==> src/rtl/stack_sequencer.sv <==
`default_nettype none
// +----------------------------------------------------------------------+
// | stack_sequencer: byte-serial push/pop engine for a page-0x01 stack.  |
// | Revision 1.0                                                         |
// +----------------------------------------------------------------------+
module stack_sequencer (
  input  logic        clk_1,
  input  logic        rst,
  input  logic        cmd_valid,
  input  logic        cmd_push,
  input  logic [1:0]  cmd_len,
  output logic        cmd_ready,
  input  logic [23:0] push_data,
  input  logic [7:0]  sp_in,
  output logic [7:0]  sp_out,
  output logic        sp_we,
  output logic [23:0] pop_data,
  output logic        pop_valid,
  output logic        sp_wrap,
  output logic        mem_req,
  output logic        mem_we,
  output logic [15:0] mem_addr,
  output logic [7:0]  mem_wdata,
  input  logic [7:0]  mem_rdata,
  input  logic        mem_ack
);

  typedef enum logic [1:0] {
    S_IDLE = 2'd0,
    S_XFER = 2'd1,
    S_DONE = 2'd2
  } state_t;

  state_t      state_q, state_d;
  logic [7:0]  sp_q, sp_d;
  logic [1:0]  rem_q, rem_d;
  logic [1:0]  idx_q, idx_d;
  logic        push_q, push_d;
  logic [23:0] wdata_q, wdata_d;
  logic [23:0] buf_q, buf_d;
  logic [23:0] pop_data_q, pop_data_d;
  logic        wrap_q, wrap_d;
  logic [7:0]  sp_out_q, sp_out_d;
  logic [7:0]  sp_inc, sp_dec;

  assign sp_inc = sp_q + 8'd1;
  assign sp_dec = sp_q - 8'd1;

  always_ff @(posedge clk_1) begin
    if (rst) begin
      state_q    <= S_IDLE;
      sp_q       <= 8'h00;
      rem_q      <= 2'd0;
      idx_q      <= 2'd0;
      push_q     <= 1'b0;
      wdata_q    <= 24'h0;
      buf_q      <= 24'h0;
      pop_data_q <= 24'h0;
      wrap_q     <= 1'b0;
      sp_out_q   <= 8'h00;
    end else begin
      state_q    <= state_d;
      sp_q       <= sp_d;
      rem_q      <= rem_d;
      idx_q      <= idx_d;
      push_q     <= push_d;
      wdata_q    <= wdata_d;
      buf_q      <= buf_d;
      pop_data_q <= pop_data_d;
      wrap_q     <= wrap_d;
      sp_out_q   <= sp_out_d;
    end
  end

  always_comb begin
    state_d    = state_q;
    sp_d       = sp_q;
    rem_d      = rem_q;
    idx_d      = idx_q;
    push_d     = push_q;
    wdata_d    = wdata_q;
    buf_d      = buf_q;
    pop_data_d = pop_data_q;
    wrap_d     = wrap_q;
    sp_out_d   = sp_out_q;
    case (state_q)
      S_IDLE: begin
        if (cmd_valid && (cmd_len != 2'd0)) begin
          state_d = S_XFER;
          sp_d    = sp_in;
          rem_d   = cmd_len;
          idx_d   = 2'd0;
          push_d  = cmd_push;
          wdata_d = push_data;
          buf_d   = 24'h0;
          wrap_d  = 1'b0;
        end
      end
      S_XFER: begin
        if (mem_ack) begin
          // Push data shifts down so the current byte always sits in [7:0].
          if (push_q) begin
            sp_d    = sp_dec;
            wdata_d = {8'h00, wdata_q[23:8]};
            if (sp_q == 8'h00) wrap_d = 1'b1;
          end else begin
            sp_d = sp_inc;
            buf_d[{idx_q, 3'b000} +: 8] = mem_rdata;
            if (sp_q == 8'hFF) wrap_d = 1'b1;
          end
          idx_d = idx_q + 2'd1;
          rem_d = rem_q - 2'd1;
          if (rem_q == 2'd1) begin
            state_d  = S_DONE;
            sp_out_d = sp_d;
            if (!push_q) pop_data_d = buf_d;
          end
        end
      end
      S_DONE:  state_d = S_IDLE;
      default: state_d = S_IDLE;
    endcase
  end

  assign cmd_ready = (state_q == S_IDLE);
  assign mem_req   = (state_q == S_XFER);
  assign mem_we    = mem_req & push_q;
  assign mem_addr  = mem_req ? {8'h01, (push_q ? sp_q : sp_inc)} : 16'h0000;
  assign mem_wdata = mem_we ? wdata_q[7:0] : 8'h00;
  assign sp_we     = (state_q == S_DONE);
  assign sp_out    = sp_out_q;
  assign sp_wrap   = sp_we & wrap_q;
  assign pop_valid = sp_we & ~push_q;
  assign pop_data  = pop_data_q;

endmodule
`default_nettype wire

==> config.mk <==
export PLATFORM = ihp-sg13g2
export DESIGN_NAME = stack_sequencer
export DESIGN_NICKNAME = d
export VERILOG_FILES = /design/src/rtl/stack_sequencer.sv
export SDC_FILE = /design/constraint.sdc
export NUM_CORES = 1
export LEC_CHECK = 0
export BUFFER_PORTS_ARGS = -buffer_cell sg13g2_buf_1
export CAP_MARGIN = 10
export CORE_MARGIN = 24
export CORE_UTILIZATION = 54
export DETAILED_ROUTE_END_ITERATION = 8
export PLACE_DENSITY = 0.77
export SLEW_MARGIN = 0
export SYNTH_ARGS = -nofsm -noshare
export SYNTH_HDL_FRONTEND = slang
export SYNTH_SLANG_ARGS = --single-unit
==> constraint.sdc <==
create_clock -name clk_1 -period 1.5 [get_ports clk_1]
set_input_delay 0.3 -clock clk_1 [delete_from_list [all_inputs] [get_ports clk_1]]
set_output_delay 0.3 -clock clk_1 [all_outputs]
set_load 0.02 [all_outputs]
==> summary.txt <==
Die
  – Initial Utilization: 0.561
  – Number of rows in the core area: 34
  – Die Width: 181 µm
  – Die span in y: 181 µm
  – Die area: 32800 µm²
  – Well-tap cell count: 0
  – Core region area: 17100 µm²
  – Num ports: 109

Yosys
  – Leading post-synthesis cells by cell area: sg13g2_dfrbpq_1 49%, sg13g2_nor2_1 8.4%, sg13g2_mux2_1 7.8%
  – Yosys top cell area share: 0.491
  – Commonest cells post-synth: 111 x sg13g2_nor2_1, 96 x sg13g2_dfrbpq_1, 41 x sg13g2_mux2_1, 30 x sg13g2_a22oi_1, 28 x sg13g2_nor3_1
  – Most instantiated library cell after synthesis: sg13g2_nor2_1
  – Post-synthesis register bit count: 96
  – Count of mapped cells out of synthesis: 567
  – Most used DFF post-synth: sg13g2_dfrbpq_1
  – Number of different library cells in the post-synthesis netlist: 31
  – Library cell occupying the most area in the post-synthesis netlist: sg13g2_dfrbpq_1
  – Synth Cell Area: 9590 µm²
  – Synth Area per Inst: 16.9 µm²
  – Fraction of the yosys area taken by sequential cells: 0.491
  – Count of warnings emitted by yosys: 1

Detailed routing
  – DRT Pass-1 Iters: 4
  – Final routed wirelength across all metal layers: 19000 µm
  – Number of nets still failing antenna checks after routing: 0
  – Via total after detailed routing: 4386
  – Number of DRC markers in iteration 0: 199
  – Max Used Layer: Metal5
  – Total Metal3 wirelength after detailed routing: 8300 µm
  – DRC violations left: 0
  – Wire length the detailed router placed on Metal2: 10500 µm
  – Via-to-Cell Ratio: 5.42
  – Metal4 routed WL: 244 µm
  – Routed wirelength normalized by instance count: 23.5 µm

Final layout
  – Final design instance area without fill: 11600 µm²
  – Fill cells: 860
  – Register cell area after layout: 4720 µm²
  – Final-stage net count: 858
  – Number of antenna repair diodes: 0
  – Multi-input logic area: 4260 µm²
  – Fraction of final layout cells sized beyond drive strength 1: 0.132
  – Post-synthesis to final-layout area growth: 21.1%

Clock network
  – Clock root cell: sg13g2_buf_4
  – Inserted Clock Buffers: 17
  – Hold buffers post-CTS: 0
  – Max clock buf depth: 2
  – Clock Sink Count: 96
  – Latest clock arrival within the worst-skew pair: 0.33 ns
  – CTS tree: built
  – Clock Pin Slew Worst Setup and Hold Paths: 0.04 ns
  – H-tree depth: 4

STA
  – Top achievable clock speed: 0.677 GHz
  – Slew Viols, Final: 0
  – Final hold violation count: 0
  – Worst slew margin relative to its limit: 0.871
  – Transition time at the pin with the least slew margin: 0.325 ns
  – Period minus WS final: 1.48 ns
  – Unrepaired setup endpoints after global routing: true
  – Setup Viol. Count Final: 0
  – Share of the clock period used by the worst path: 0.985
  – Worst clock skew: 0.00405 ns
  – Number of max-fanout violations in the final report: 1

Pwr
  – Ratio of total power to cell area: 492 nW/µm²
  – Leakage Power: 398 nW
  – Max rail drop VDD: 0.00622 V
  – Total power: 0.00571 W

Placed design
  – IO Port Bufs: 101
  – RePlAce Congestion: 0.542
  – Cell Area, Placed: 11000 µm²
  – Hpwl dp: 15100 µm

Worst setup path
  – Largest stage delay on the critical path: 0.21 ns
  – Cell breakdown of the critical path: and3_2 -> nand4_1 -> xor2_1 -> nor2_1 -> buf_2
  – Setup slack, reg-to-reg: 0.15 ns
  – Required time worst endpoint: 1.20 ns
  – Startpoint of the most critical register-to-register path: state_q[0]$_SDFFE_PP0P_
  – Maximum fanout along the worst path: 5
  – Cell with the largest stage delay on the worst path: sg13g2_dfrbpq_2
  – Data arrival time at the worst-slack endpoint: 1.18 ns
  – Number of cell instances on the worst register-to-register path: 6
  – Setup crit start kind: register
  – Worst setup path category: register to primary output
  – Worst reg2reg path endpoint: pop_data[11]$_SDFFE_PP0P_
  – Crit path capture type: primary output

Global route
  – GR Overflow Total: 0
  – Largest net degree at the start of global routing: 17
  – Global-route wire length before repair: 30200 µm
  – Total track usage: 0.0784
  – Number of global-route vias before repair: 4592
  – Antenna violations before repair: 0

Status
  – Violations in the final reports: fanout limit
  – Run status: complete, but fails checks

Worst hold path
  – Hold Startpoint: push_data[20]
  – Endpoint of the worst hold-timing path: wdata_q[20]$_SDFFE_PP0P_
  – Number of instances on the worst hold path: 3
  – Hold Path Class: input port to register

Run
  – Max Cap Violations: 0
[layout make-up]
cell class / count / share of cell area
sequential: 96 / 0.407
multi-input combinational: 403 / 0.367
timing repair buffer: 180 / 0.123
tie: 103 / 0.0644
clock buffer: 17 / 0.0338
inverter: 10 / 0.00500
[worst max-delay path, delay by kind of cell, from the launching register on]
kind,cells,cell delay [ns]
and+or+nand+nor,3,0.38
DFF,1,0.21
xor gates and xnor gates,1,0.13
buffers and inverters,1,0.11
[flip-flops by register name (all words and copies together), names as in the netlist]
register	flops
idx_q	2
sp_q	8
buf_q	24
rem_q	2
push_q	1
pop_data	24
wdata_q	24
wrap_q	1
state_q	2
sp_out	8
[cell usage in the layout (no fill, tap or decap), drive strengths merged]
| cell | Yosys | routed |
|---|---|---|
| inv | 10 | 10 |
| nor3 | 48 | 48 |
| tiehi | 1 | 96 |
| and4 | 2 | 2 |
| buf | 56 | 197 |
| a21o | 13 | 13 |
| and3 | 2 | 2 |
| xor2 | 2 | 2 |
| mux2 | 41 | 41 |
| nand2 | 13 | 13 |
| xnor2 | 13 | 13 |
| nand3b | 5 | 5 |
| or2 | 3 | 3 |
| nor2 | 135 | 135 |
| nand2b | 9 | 9 |
| dfrbpq | 96 | 96 |
| a22oi | 30 | 30 |
| and2 | 27 | 27 |
| a21oi | 16 | 16 |
| nand3 | 7 | 7 |
| o21ai | 21 | 21 |
| nor2b | 10 | 10 |
| nand4 | 2 | 2 |
| tielo | 1 | 7 |
| a221oi | 4 | 4 |
[metrics by stage]
step	cells	utilization	hold slack, ns	worst slack (ns)	TNS, ns
after floorplan	668	-	0.263	0.284	0
after global placement	771	0.641	0.278	0.0345	0
after detailed placement	771	0.641	0.280	0.00174	0
after CTS	791	0.668	0.163	0.00394	0
after global routing	809	0.679	0.153	-0.0709	-0.251
final	809	0.679	0.180	0.0225	0
[report_power, final]
| group | switching, W | internal (W) |
|---|---|---|
| registers | 0.0000478 | 0.00362 |
| clock network | 0.000610 | 0.000804 |
| logic | 0.000373 | 0.000260 |
[how the worst max path moves through the flow]
stage,startpoint,endpoint,slack (ns),cells past startpoint
after detailed placement,mem_ack,pop_data[11]$_SDFFE_PP0P_,0.002,7
after global placement,mem_ack,pop_data[4]$_SDFFE_PP0P_,0.03,7
final,sp_q[2]$_SDFFE_PP0P_,mem_addr[6],0.02,5
after CTS,state_q[1]$_SDFFE_PP0P_,sp_wrap,0.004,4
after floorplan,state_q[0]$_SDFFE_PP0P_,mem_wdata[0],0.28,6
after global routing,push_q$_SDFFE_PP0P_,mem_addr[6],-0.07,5
[metal layers]
metal,global-route usage,vias to the layer above
Metal1,-,2363
Metal2,0.201,1971
Metal3,0.120,50
Metal4,0.00189,2
Metal5,0,-
[cell families after synthesis]
group | Yosys count | synth area share
AOI/OAI and AO/OA | 84 | 0.0922
xor gates and xnor gates | 15 | 0.0227
buffers and inverters | 66 | 0.0653
DFF | 96 | 0.491
muxes | 41 | 0.0776
other | 2 | 0.00151
and+or+nand+nor | 263 | 0.250
[repair_timing]
item	in CTS	in global routing
pin swaps	3	5
endpoints found under the setup margin	15	16
setup buffers	3	18
resized for setup	20	21
Power figures use the tool's default switching activity.
